## config.mk

```make
export PLATFORM = ihp-sg13g2
export DESIGN_NAME = cnt_seg_drv
export DESIGN_NICKNAME = d
export VERILOG_FILES = /design/src/rtl/cnt_seg_drv.sv
export SDC_FILE = /design/constraint.sdc
export NUM_CORES = 1
export LEC_CHECK = 0
export ABC_AREA = 0
export BUFFER_PORTS_ARGS = -buffer_cell sg13g2_buf_2
export CAP_MARGIN = 40
export CORE_MARGIN = 24
export CORE_UTILIZATION = 59
export DETAILED_ROUTE_END_ITERATION = 16
export PLACE_DENSITY = 0.81
export SLEW_MARGIN = 20
export SYNTH_ARGS = -nofsm -noshare
export SYNTH_HDL_FRONTEND = slang
export SYNTH_SLANG_ARGS = --single-unit
```

## constraint.sdc

```tcl
create_clock -name sgd_clk_i -period 1.2 [get_ports sgd_clk_i]
set_input_delay 0.06 -clock sgd_clk_i [delete_from_list [all_inputs] [get_ports sgd_clk_i]]
set_output_delay 0.06 -clock sgd_clk_i [all_outputs]
set_load 0.01 [all_outputs]
```

## src/rtl/cnt_seg_drv.sv

```systemverilog
// cnt_seg_drv: display stage for a 4-bit up/down counter.
// Detects counter wrap-around, keeps an 8-bit saturating wrap tally and scans a 4-digit
// common-anode 7-segment display (digit0 = count, digit1/2 = tally low/high nibble,
// digit3 = direction glyph).
//
// Ports:
//   sgd_clk_i   system clock, rising edge
//   sgd_rst_ni  asynchronous reset, active-low
//   sgd_q_i     count value from the counter
//   sgd_en_i    counter enable (1 = counting)
//   sgd_sel_i   counter direction (1 = up, 0 = down)
//   sgd_clr_i   synchronous clear of the wrap tally, active-high
//   sgd_wrap_o  one-cycle pulse on a detected wrap
//   sgd_an_o    digit anodes, active-low, bit i = digit i
//   sgd_seg_o   segments {g,f,e,d,c,b,a}, active-low
//   sgd_dp_o    decimal point, active-low (lit on digit3 while the tally is saturated)
module cnt_seg_drv #(
  parameter int unsigned REFRESH_DIV = 50000,
  parameter int unsigned DIV_W       = 16
) (
  input  logic       sgd_clk_i,
  input  logic       sgd_rst_ni,
  input  logic [3:0] sgd_q_i,
  input  logic       sgd_en_i,
  input  logic       sgd_sel_i,
  input  logic       sgd_clr_i,
  output logic       sgd_wrap_o,
  output logic [3:0] sgd_an_o,
  output logic [6:0] sgd_seg_o,
  output logic       sgd_dp_o
);

  localparam logic [DIV_W-1:0] DivLast = DIV_W'(REFRESH_DIV - 1);

  localparam logic [6:0] GlyphU    = 7'b1000001;
  localparam logic [6:0] GlyphD    = 7'b0100001;
  localparam logic [6:0] GlyphDash = 7'b0111111;
  localparam logic [6:0] GlyphOff  = 7'b1111111;

  function automatic logic [6:0] hex2seg(input logic [3:0] v);
    logic [6:0] s;
    unique case (v)
      4'h0: s = 7'b1000000;
      4'h1: s = 7'b1111001;
      4'h2: s = 7'b0100100;
      4'h3: s = 7'b0110000;
      4'h4: s = 7'b0011001;
      4'h5: s = 7'b0010010;
      4'h6: s = 7'b0000010;
      4'h7: s = 7'b1111000;
      4'h8: s = 7'b0000000;
      4'h9: s = 7'b0010000;
      4'hA: s = 7'b0001000;
      4'hB: s = 7'b0000011;
      4'hC: s = 7'b1000110;
      4'hD: s = 7'b0100001;
      4'hE: s = 7'b0000110;
      default: s = 7'b0001110;
    endcase
    return s;
  endfunction

  // Input capture pipeline: cnt_s1 = previous sample, cnt_s2 = the one before.
  logic [3:0] cnt_s1_q, cnt_s2_q;
  logic       en_s1_q, sel_s1_q;
  logic       vld_pre_q, valid_q;
  logic       det, det_q, wrap_q;
  logic [7:0] tally_q, tally_d;
  logic [DIV_W-1:0] div_q, div_d;
  logic [1:0] idx_q, idx_d;
  logic [3:0] an_q, an_d;
  logic [6:0] seg_q, seg_d, glyph;
  logic       dp_q, dp_d;

  // valid_q holds off detection until cnt_s2 holds a real sample, so reset zeros never
  // look like a 0 -> F down-wrap.
  always_comb begin
    det = valid_q && (((cnt_s2_q == 4'hF) && (cnt_s1_q == 4'h0)) ||
                      ((cnt_s2_q == 4'h0) && (cnt_s1_q == 4'hF)));
  end

  always_comb begin
    tally_d = tally_q;
    if (sgd_clr_i) begin
      tally_d = 8'h00;
    end else if (det_q && (tally_q != 8'hFF)) begin
      tally_d = tally_q + 8'd1;
    end
  end

  always_comb begin
    div_d = div_q + DIV_W'(1);
    idx_d = idx_q;
    if (div_q == DivLast) begin
      div_d = '0;
      idx_d = idx_q + 2'd1;
    end
  end

  always_comb begin
    unique case (idx_q)
      2'd0:    glyph = hex2seg(cnt_s1_q);
      2'd1:    glyph = hex2seg(tally_q[3:0]);
      2'd2:    glyph = hex2seg(tally_q[7:4]);
      default: glyph = !en_s1_q ? GlyphDash : (sel_s1_q ? GlyphU : GlyphD);
    endcase
  end

  // Slot 0 of every hold period is blanked so the previous digit never ghosts.
  always_comb begin
    an_d  = 4'b1111;
    seg_d = GlyphOff;
    dp_d  = 1'b1;
    if (div_q != '0) begin
      an_d  = ~(4'(4'b0001 << idx_q));
      seg_d = glyph;
      dp_d  = !((idx_q == 2'd3) && (tally_q == 8'hFF));
    end
  end

  always_ff @(posedge sgd_clk_i or negedge sgd_rst_ni) begin
    if (!sgd_rst_ni) begin
      cnt_s1_q  <= 4'h0;
      cnt_s2_q  <= 4'h0;
      en_s1_q   <= 1'b0;
      sel_s1_q  <= 1'b0;
      vld_pre_q <= 1'b0;
      valid_q   <= 1'b0;
      det_q     <= 1'b0;
      wrap_q    <= 1'b0;
      tally_q   <= 8'h00;
      div_q     <= '0;
      idx_q     <= 2'd0;
      an_q      <= 4'b1111;
      seg_q     <= GlyphOff;
      dp_q      <= 1'b1;
    end else begin
      cnt_s1_q  <= sgd_q_i;
      cnt_s2_q  <= cnt_s1_q;
      en_s1_q   <= sgd_en_i;
      sel_s1_q  <= sgd_sel_i;
      vld_pre_q <= 1'b1;
      valid_q   <= vld_pre_q;
      det_q     <= det;
      wrap_q    <= det_q;
      tally_q   <= tally_d;
      div_q     <= div_d;
      idx_q     <= idx_d;
      an_q      <= an_d;
      seg_q     <= seg_d;
      dp_q      <= dp_d;
    end
  end

  assign sgd_wrap_o = wrap_q;
  assign sgd_an_o   = an_q;
  assign sgd_seg_o  = seg_q;
  assign sgd_dp_o   = dp_q;

endmodule
```

## Yosys cells after proc, flatten, opt, wreduce, memory -nomap -nowiden

Memories as Yosys holds them, arrays and structs flattened.
Cells that the tools add are included.

- Memories kept: 3
- Bits of input ports: 9
- Register bits: 52
- Output and inout bits: 13
- Logic and storage cells: 51
- Bits in read-only memories: 336

- Bitwise logic cells: 1
- Add/subtract/negate cells: 3
- Mux-type cells: 9
- Shift-type cells: 1
- Equal/unequal tests: 8
- Reductions and logical operators: 12

Memory list:

| name | depth | bits a word | rd ports | clocked after memory_dff | write ports | RTL line | text |
|---|---|---|---|---|---|---|---|
| (no name shown) | 16 | 7 | 1 | 0 | 0 | 42 | `unique case (v)` |
| (no name shown) | 16 | 7 | 1 | 0 | 0 | 42 |  |
| (no name shown) | 16 | 7 | 1 | 0 | 0 | 42 |  |

Operators with widths:

| kind | count |
|---|---|
| two-way mux 7 bit | 3 |
| one-hot mux 7 bit (3 select lines) | 1 |
| adder 16 x 1 -> 16 bit, second input constant | 1 |
| equality test 16 bit, second input constant | 1 |
| two-way mux 16 bit | 1 |
| two-way mux 8 bit | 2 |
| nonzero test 16 bit | 1 |
| adder 8 x 1 -> 8 bit, second input constant | 1 |
| equality test 4 bit, second input constant | 2 |
| equality test 8 bit, second input constant | 1 |
| zero test 4 bit | 2 |
| != test 8 bit, second input constant | 1 |
| logical AND 1 bit | 5 |
| equality test 2 bit, second input constant | 2 |
| two-way mux 4 bit | 1 |
| NOT 4 bit | 1 |
| left shift 1 x 2 -> 4 bit, first input constant | 1 |
| adder 2 x 1 -> 2 bit, second input constant | 1 |
| equality test 2 x 1 -> 1 bit, second input constant | 1 |
| zero test 2 bit | 1 |
| nonzero test 2 bit | 1 |
| zero test 1 bit | 1 |
| logical OR 1 bit | 1 |
| two-way mux 1 bit | 1 |

## Logic depth before layout (Yosys ltp)

Gate-level depths: netlist of run 1.

- Depth in word-level cells: 4
- Mapped depth: 6
- Depth with buffers taken out: 5

## Worst setup path before layout of run 1

OpenSTA, ideal clock, no wires.

- Kind: reg-to-reg
- Start: register div_q[1]
- End: register div_q[15]
- Slack: 0.100 ns
- Library setup time: 0.122 ns
- Data arrival time: 0.979 ns
- Data required time: 1.078 ns
- Period minus slack after synthesis: 1.100 ns
- Buffers on the path: 0
- Stages on the path, launching flop included: 6
- Cell sequence: dfrbpq_1 -> nand4_1 -> nor4_2 -> and4_1 -> and2_1 -> o21ai_1

- Cells in the longest elaborated chain, start to end: 2
- Elaborated cells on any way between the ends: 3
- Those cells by class: 1 x add/sub; 1 x eq/ne; 1 x mux

RTL lines:

| what | RTL line | text |
|---|---|---|
| start, declared | 69 | `logic [DIV_W-1:0] div_q, div_d;` |
| start signal, assigned | 147 | `div_q <= div_d;` |
| adder 16 x 1 -> 16 bit or equality test 16 bit (tied branches) | 92, 94 |  |
| two-way mux 16 bit (*) | 94 | `if (div_q == DivLast) begin` |
| named net div_d[15] | 69 |  |

The timed path passes the listed nets; every way through them passes the cells marked *.
A chain may end at the register's enable or synchronous reset.

## Worst setup path after layout of run 1

- Start: register div_q[5]
- End: register seg_q[1] (netlist: sgd_seg_o[1])

- Cells in the longest elaborated chain, start to end: 2

RTL lines:

| what | RTL line | text |
|---|---|---|
| nonzero test 16 bit | 114 | `if (div_q != '0) begin` |
| two-way mux 7 bit | 114 |  |
| end signal, assigned | 135 | `seg_q <= GlyphOff;` |
| end signal, assigned | 150 | `seg_q <= seg_d;` |
| end, declared | 72 | `logic [6:0] seg_q, seg_d, glyph;` |

Every way passes these cells.

==> flow_summary.json, run 1 <==
{
  "p_total_w": 0.00312,
  "drt_iter0_markers": 211,
  "min_period_ps": 1140,
  "seq_area_frac_synth": 0.508,
  "clk_pin_slew_worst_paths_ps": 50,
  "power_density_nw_per_um2": 545,
  "antenna_found_initial": 0,
  "clk_latency_ps": 230,
  "worstSetupStartpointType": "register",
  "grt_usage": 0.0625,
  "outcome": "finished, final reports clean",
  "vias_per_cell": 6.27,
  "yosys_most_used_dff": "dfrbpq_1",
  "rows": 23,
  "min-delay-path-class": "in2async",
  "area_growth_pct": 14.4,
  "synth_fp_nets": 326,
  "crit_type": "reg2reg",
  "via_count": 2452,
  "ys_ff_latch": 52,
  "tapCellCount": 0,
  "drv_fanout": 0,
  "final_max_slew_viol_count": 0,
  "drcViolationCount": 0,
  "hold_ws_ps": 70.6,
  "grt-busiest-layer": "Metal2",
  "seq_area_sq_um": 2550,
  "gp_congestion": 0.501,
  "vdd_ir_drop_max_uv": 2890,
  "grt_pass1_vias": 2310,
  "fin_util": 0.715,
  "grtUsagemetal2": 0.174,
  "io_pins": 22,
  "use_metal3": 0.0858,
  "drive_gt1_frac": 0.110,
  "cts_tree": "done",
  "r2r_setup_slack_ps": 60,
  "drt.antenna.violating_nets": 0,
  "final_common_cell": "dfrbpq_1",
  "final_cell_mix": "dfrbpq_1, buf_1, nor2_1",
  "dp_cells": 367,
  "multi_input_area_sq_um": 2180,
  "fmax_ghz": 0.879,
  "worst_ep_arrival_time_ps": 1260,
  "grt_pass1_wl_mm": 14.1,
  "cap_viol_max_count": 0,
  "globalRouteOverflowTotal": 0,
  "yosys_warnings": 1,
  "clock-sinks": 52,
  "fin_crit_sh": 0.948,
  "hpwl_mm": 6.41,
  "setup_viol": 0,
  "final-instance-count-excl-fill": 391,
  "antenna_cells": 0,
  "final.setup_skew_ps": 4.89,
  "initial_utilization": 0.625,
  "worst_pin_slew_ps": 204,
  "dieHeight_microns": 140,
  "grt_max_degree": 9,
  "avgSynthCellArea_sq_um": 15.8,
  "ys_types": 28,
  "use_metal4": 0.00118,
  "hold_viol_final": 0,
  "num-fill-cells": 380,
  "routedWlPerCell_microns": 21.5,
  "clockBufferDepth": 2,
  "firstDrtPassIters": 5,
  "portBuffers": 21,
  "wl_mm": 8.42,
  "slew_headroom": 0.918,
  "fin_nets": 398,
  "crit_path_end_kind": "register",
  "p_leak_nw": 169,
  "critPathMaxFanout": 7,
  "syn-cell-area_sq_um": 5010,
  "fp.dieArea_sq_um": 19600,
  "core_area_sq_um": 8010,
  "syn_inst": 317,
  "cts_buffers": 9,
  "die_w_microns": 140,
  "htreeDepth": 3,
  "required_ps": 1320,
  "cts_root_buffer": "buf_4"
}
-- repair_timing --
item,4_1_cts,5_1_grt
endpoints found under the hold margin,9,0
hold buffers,7,0
setup buffers,0,4
resized for setup,0,4
endpoints found under the setup margin,0,13
-- sequential cells by signal, indices dropped and copies added, names as in the netlist --
signal / count
sgd_wrap_o: 1
vld_pre_q: 1
valid_q: 1
cnt_s2_q: 4
div_q: 16
sel_s1_q: 1
tally_q: 8
sgd_seg_o: 7
idx_q: 2
sgd_an_o: 4
en_s1_q: 1
det_q: 1
sgd_dp_o: 1
cnt_s1_q: 4
-- final timing paths --
check | end | start | cells after the start
worst max-delay path | sgd_seg_o[1] | div_q[5] | 5
worst min-delay path | sgd_seg_o[1] | sgd_rst_ni | 1
worst max register to register | sgd_seg_o[1] | div_q[5] | 5
worst min register to register | valid_q | vld_pre_q | 0
max in group asynchronous | div_q[14] | sgd_rst_ni | 3
min in group sgd_clk_i | valid_q | vld_pre_q | 0
-- cells in the mapped netlist (3+ instances only) --
cell type / instances / area [sq um]
nand3b_1: 3 / 38.1
nand4_1: 10 / 109
nor3_1: 20 / 181
and4_1: 5 / 72.6
and3_1: 4 / 50.8
nor2b_1: 6 / 54.4
a21o_1: 3 / 38.1
xor2_1: 5 / 72.6
inv_1: 28 / 152
a21oi_1: 21 / 191
nor2_1: 35 / 254
dfrbpq_1: 52 / 2550
a221oi_1: 11 / 160
buf_1: 16 / 116
xnor2_1: 13 / 189
nand2_1: 24 / 174
nand3_1: 13 / 118
a22oi_1: 3 / 32.5
o21ai_1: 16 / 145
nand2b_1: 3 / 27.2
and2_1: 8 / 72.6
nor4_1: 9 / 98.0
-- metrics by stage --
stage,setup TNS (ps),instance area [sq um],setup slack (ps)
after floorplan,0,5010,100
after CTS,0,5690,32.9
after global placement,0,5420,92.7
after global routing,-16.8,5730,-10.2
after detailed placement,0,5420,42.6
final,0,5730,62.9
-- worst max-delay path, stage by stage (launching register included) --
cell and delay, ps:
dfrbpq_1 200, or4_1 220, nor4_2 130, and4_2 270, buf_1 130, nor4_1 60
-- cell families after synthesis --
kind of cell | synth area share
compound gates | 0.113
buf+inv | 0.0572
simple gates | 0.268
xor+xnor | 0.0521
flops | 0.508
other cells | 0.00145
-- report_power, final --
part	internal [W]	switching, W
clock network	0.000286	0.000364
logic	0.0000613	0.0000695
registers	0.00233	0.0000120
total	0.00268	0.000446
-- layout make-up --
| type | count | share of cell area |
|---|---|---|
| clock buffer | 9 | 0.0228 |
| clock inverter | 4 | 0.00380 |
| inverter | 28 | 0.0266 |
| multi-input combinational | 218 | 0.380 |
| sequential | 52 | 0.444 |
| tie | 1 | 0.00127 |
| timing repair buffer | 79 | 0.121 |
-- routing by layer --
metal   routed length [microns]  vias to the layer above
Metal1                        -                     1292
Metal5                        0                        -
Metal3                     3350                       82
Metal2                     4630                     1078
Metal4                      440                        0
Power figures use the tool's default switching activity.
==> run 2, diff against run 1 <==
--- a/config.mk
+++ b/config.mk
@@ -8,10 +8,11 @@
 export ABC_AREA = 0
 export BUFFER_PORTS_ARGS = -buffer_cell sg13g2_buf_2
 export CAP_MARGIN = 40
-export CORE_MARGIN = 24
+export CORE_MARGIN = 20
 export CORE_UTILIZATION = 59
+export CTS_CLUSTER_SIZE = 8
 export DETAILED_ROUTE_END_ITERATION = 16
-export PLACE_DENSITY = 0.81
+export PLACE_DENSITY_LB_ADDON = 0.12
 export SLEW_MARGIN = 20
 export SYNTH_ARGS = -nofsm -noshare
 export SYNTH_HDL_FRONTEND = slang
==> flow_summary.json, run 2 (synthesis gave the netlist of run 1 again) <==
{
  "wl_mm": 8.45,
  "firstDrtPassIters": 4,
  "rsz0062_at_grt": "false",
  "cts_buffers": 9,
  "required_ps": 1310,
  "antenna_cells": 0,
  "drt.antenna.violating_nets": 0,
  "fp.dieArea_sq_um": 17500,
  "grt_pass1_vias": 2366,
  "routedWlPerCell_microns": 21.7,
  "fin_nets": 397,
  "outcome": "finished, final reports clean",
  "min_period_ps": 1100,
  "p_leak_nw": 173,
  "area_growth_pct": 14.3,
  "dpl_cell_area_sq_um": 5440,
  "largest_register_ffs": 16,
  "final_common_cell": "dfrbpq_1",
  "wl_metal2_mm": 4.61,
  "min-delay-path-class": "in2async",
  "drv_fanout": 0,
  "final_max_slew_viol_count": 0,
  "grt_usage": 0.0681,
  "globalRouteOverflowTotal": 0,
  "core_area_sq_um": 7970,
  "hpwl_mm": 6.39,
  "vias_per_cell": 6.28,
  "critPathMaxFanout": 4,
  "worst_pin_slew_ps": 232,
  "slew_headroom": 0.907,
  "dieHeight_microns": 132,
  "vdd_ir_drop_max_uv": 4450,
  "hold_ws_ps": 163,
  "cts_tree": "done",
  "fin_crit_sh": 0.917,
  "worst_ep_arrival_time_ps": 1210,
  "setup_viol": 0,
  "regMostFlops": "div_q",
  "crit_path_end_kind": "register",
  "initial_utilization": 0.629,
  "portBuffers": 21,
  "gp_congestion": 0.478,
  "drt_iter0_markers": 180,
  "wl_metal4_microns": 241,
  "p_total_w": 0.00312,
  "final.setup_skew_ps": 5.75,
  "clk_latency_ps": 230,
  "fmax_ghz": 0.909,
  "die_w_microns": 132,
  "io_pins": 22,
  "clock-sinks": 52,
  "tapCellCount": 0,
  "power_density_nw_per_um2": 546,
  "antenna_found_initial": 0,
  "crit_type": "reg2reg",
  "htreeDepth": 3,
  "worstSetupStartpointType": "register",
  "clockBufferDepth": 2,
  "final_cell_mix": "dfrbpq_1, buf_1, nor2_1",
  "clk_pin_slew_worst_paths_ps": 50,
  "hold_viol_final": 0,
  "final.setup.tns_ps": 0,
  "wl_metal3_mm": 3.60,
  "grt_max_degree": 9,
  "rows": 23,
  "post-route-cell-area_sq_um": 5730,
  "drive_gt1_frac": 0.100,
  "cts_root_buffer": "buf_4",
  "cap_viol_max_count": 0,
  "via_count": 2449,
  "grt_pass1_wl_mm": 13.8,
  "num-fill-cells": 363,
  "drcViolationCount": 0
}
-- run 2: cell types whose count changed in the layout (fill, tap and decap cells not counted), sizes merged --
cell	before	now
buf	81	80
-- run 2: power by group --
part	internal, W	switching [W]	total, W
Combinational	0.0000611	0.0000677	0.000129
Clock	0.000287	0.000363	0.000649
Sequential	0.00233	0.0000147	0.00235
-- run 2: layout make-up --
class / instances / area (sq um) / area share
Multi-Input combinational cell: 218 / 2170 / 0.380
Timing Repair Buffer: 78 / 691 / 0.121
Clock inverter: 4 / 21.8 / 0.00380
Inverter: 28 / 152 / 0.0266
Sequential cell: 52 / 2550 / 0.445
Tie cell: 1 / 7.26 / 0.00127
Clock buffer: 9 / 131 / 0.0228
-- run 2: final timing paths --
check	slack [ps]	end	start	cells past startpoint
max reg2reg	100	idx_q[1]	div_q[5]	5
min in group sgd_clk_i	200	valid_q	vld_pre_q	0
min reg2reg	200	valid_q	vld_pre_q	0
max	100	idx_q[1]	div_q[5]	5
max in group asynchronous	730	cnt_s2_q[2]	sgd_rst_ni	3
min	160	tally_q[3]	sgd_rst_ni	2
-- run 2: what timing repair did --
| item | in CTS | in global routing |
|---|---|---|
| setup buffers | 0 | 1 |
| hold endpoints to repair | 6 | 2 |
| hold buffers | 6 | 1 |
| setup endpoints to repair | 0 | 5 |
| resized for setup | 0 | 5 |
-- run 2: routing by layer --
| metal | vias up | global-route usage | part of all wire |
|---|---|---|---|
| Metal1 | 1278 | - | - |
| Metal5 | - | 0 | 0 |
| Metal2 | 1126 | 0.179 | 0.55 |
| Metal4 | 0 | 0.00215 | 0.029 |
| Metal3 | 45 | 0.101 | 0.43 |
-- run 2: through the flow --
stage / setup slack [ps] / std cells / util
floorplan: 100 / 317 / -
finish: 99.7 / 390 / 0.718
detailed placement: 87.0 / 369 / 0.683
CTS: 69.0 / 388 / 0.714
global placement: 97.2 / 369 / 0.683
global route: 4.02 / 390 / 0.718
-- run 2: worst max-delay path, cell delays in order, from the launching register on --
cell and delay [ps]:
dfrbpq_1 200, or4_1 220, nor4_2 130, and4_1 240
nand2_1 80, xnor2_1 100
==> run 3, diff against run 2 <==
==> constraint.sdc (replaced) <==
create_clock -name sgd_clk_i -period 1.13 [get_ports sgd_clk_i]
set_input_delay 0.0565 -clock sgd_clk_i [delete_from_list [all_inputs] [get_ports sgd_clk_i]]
set_output_delay 0.0565 -clock sgd_clk_i [all_outputs]
set_load 0.01 [all_outputs]
==> flow_summary.json, run 3 (synthesis gave the netlist of run 1 again) <==
{
  "num-fill-cells": 357,
  "grt_pass1_wl_mm": 13.9,
  "drt_iter0_markers": 184,
  "grt_pass1_vias": 2387,
  "r2r-end": "div_q[15]",
  "critPathMaxFanout": 3,
  "final_common_cell": "dfrbpq_1",
  "outcome": "finished, final reports clean",
  "slew_headroom": 0.909,
  "grtUsagemetal2": 0.182,
  "initial_utilization": 0.629,
  "clock-sinks": 52,
  "fmax_ghz": 0.920,
  "use_metal3": 0.104,
  "routedWlPerCell_microns": 21.8,
  "htreeDepth": 3,
  "antenna_cells": 0,
  "largest_register_ffs": 16,
  "clockBufferDepth": 2,
  "rsz0062_at_grt": "true",
  "dp_slack_ps": 35.7,
  "vias_per_cell": 6.29,
  "crit_path_end_kind": "register",
  "final_max_slew_viol_count": 0,
  "area_growth_pct": 16.0,
  "firstDrtPassIters": 4,
  "startpoint": "div_q[0]",
  "drt.antenna.violating_nets": 0,
  "min-delay-path-class": "in2async",
  "rows": 23,
  "clk_latency_ps": 240,
  "setup_viol": 0,
  "p_total_w": 0.00334,
  "grt_usage": 0.0696,
  "globalRouteOverflowTotal": 0,
  "tapCellCount": 0,
  "worstSetupStartpointType": "register",
  "worst_ep_arrival_time_ps": 1190,
  "wl_mm": 8.65,
  "vdd_ir_drop_max_uv": 6220,
  "dieHeight_microns": 132,
  "cts_buffers": 9,
  "hpwl_mm": 6.44,
  "p_leak_nw": 167,
  "timing.rr.start": "div_q[0]",
  "drive_gt1_frac": 0.126,
  "grt_max_degree": 9,
  "final_cell_mix": "dfrbpq_1, buf_1, nor2_1",
  "drcViolationCount": 0,
  "grt-busiest-layer": "Metal2",
  "fin_nets": 403,
  "io_pins": 22,
  "hold_ws_ps": 36.3,
  "core_area_sq_um": 7970,
  "antenna_found_initial": 0,
  "layout_setup_ws_ps": 43.4,
  "cap_viol_max_count": 0,
  "dpl_cell_area_sq_um": 5510,
  "ff2ff_path_depth": 5,
  "fp.dieArea_sq_um": 17500,
  "clk_pin_slew_worst_paths_ps": 50,
  "fin_crit_sh": 0.962,
  "regMostFlops": "div_q",
  "die_w_microns": 132,
  "crit_type": "reg2reg",
  "drv_fanout": 0,
  "cts_tree": "done",
  "via_count": 2492,
  "min_period_ps": 1090,
  "final.setup_skew_ps": 9.82,
  "power_density_nw_per_um2": 574,
  "worst_pin_slew_ps": 228,
  "gp_congestion": 0.478,
  "required_ps": 1240,
  "post-route-cell-area_sq_um": 5810,
  "hold_viol_final": 0,
  "use_metal4": 0.00242,
  "cts_root_buffer": "buf_4",
  "r2r_setup_slack_ps": 40,
  "portBuffers": 21
}
==> run 3: cell types whose count changed in the layout (fill, tap and decap cells not counted), moves of 2 or more <==
cell / before / now
and4_1: 5 / 3
dfrbpq_2: 1 / 5
buf_2: 25 / 28
dfrbpq_1: 51 / 47
and4_2: 0 / 2
==> run 3: layout make-up <==
cell class,instances,area [sq um],area share
sequential,52,2560,0.440
multi-input combinational,218,2180,0.375
timing repair buffer,84,764,0.131
inverter,28,152,0.0262
clock buffer,9,131,0.0225
clock inverter,4,21.8,0.00375
tie,1,7.26,0.00125
==> run 3: per-stage QoR <==
stage	utilization	setup TNS [ps]	instances
finish	0.729	0	396
global route	0.729	-32.8	396
CTS	0.725	0	394
detailed placement	0.691	0	374
global placement	0.691	0	374
floorplan	-	0	317
==> run 3: how the worst max path moves through the flow <==
stage / endpoint / slack (ps) / depth (start not counted)
floorplan: div_q[15] / 30 / 5
global placement: sgd_seg_o[1] / 60 / 5
detailed placement: div_q[15] / 40 / 5
CTS: div_q[15] / 30 / 5
global route: div_q[15] / -20 / 5
finish: div_q[15] / 40 / 5
==> run 3: report_power, final <==
group / internal, W / switching, W
sequential: 0.00248 / 0.0000165
combinational: 0.0000675 / 0.0000722
clock: 0.000304 / 0.000397
total: 0.00285 / 0.000486
==> run 3: repair_timing <==
action | CTS | global route
setup buffers | 0 | 2
gates resized for setup | 0 | 10
setup endpoints to repair | 0 | 10
hold endpoints to repair | 14 | 0
hold buffers | 7 | 0
==> run 3: metal layers <==
layer	wire (microns)	vias up
Metal3	3660	96
Metal5	0	-
Metal1	-	1296
Metal2	4430	1100
Metal4	557	0
==> run 3: worst max-delay path: stages, from the launching register on <==
cell,delay (ps)
dfrbpq_2,200
nand4_1,190
nor4_2,200
and4_1,210
nand3b_1,100
o21ai_1,50
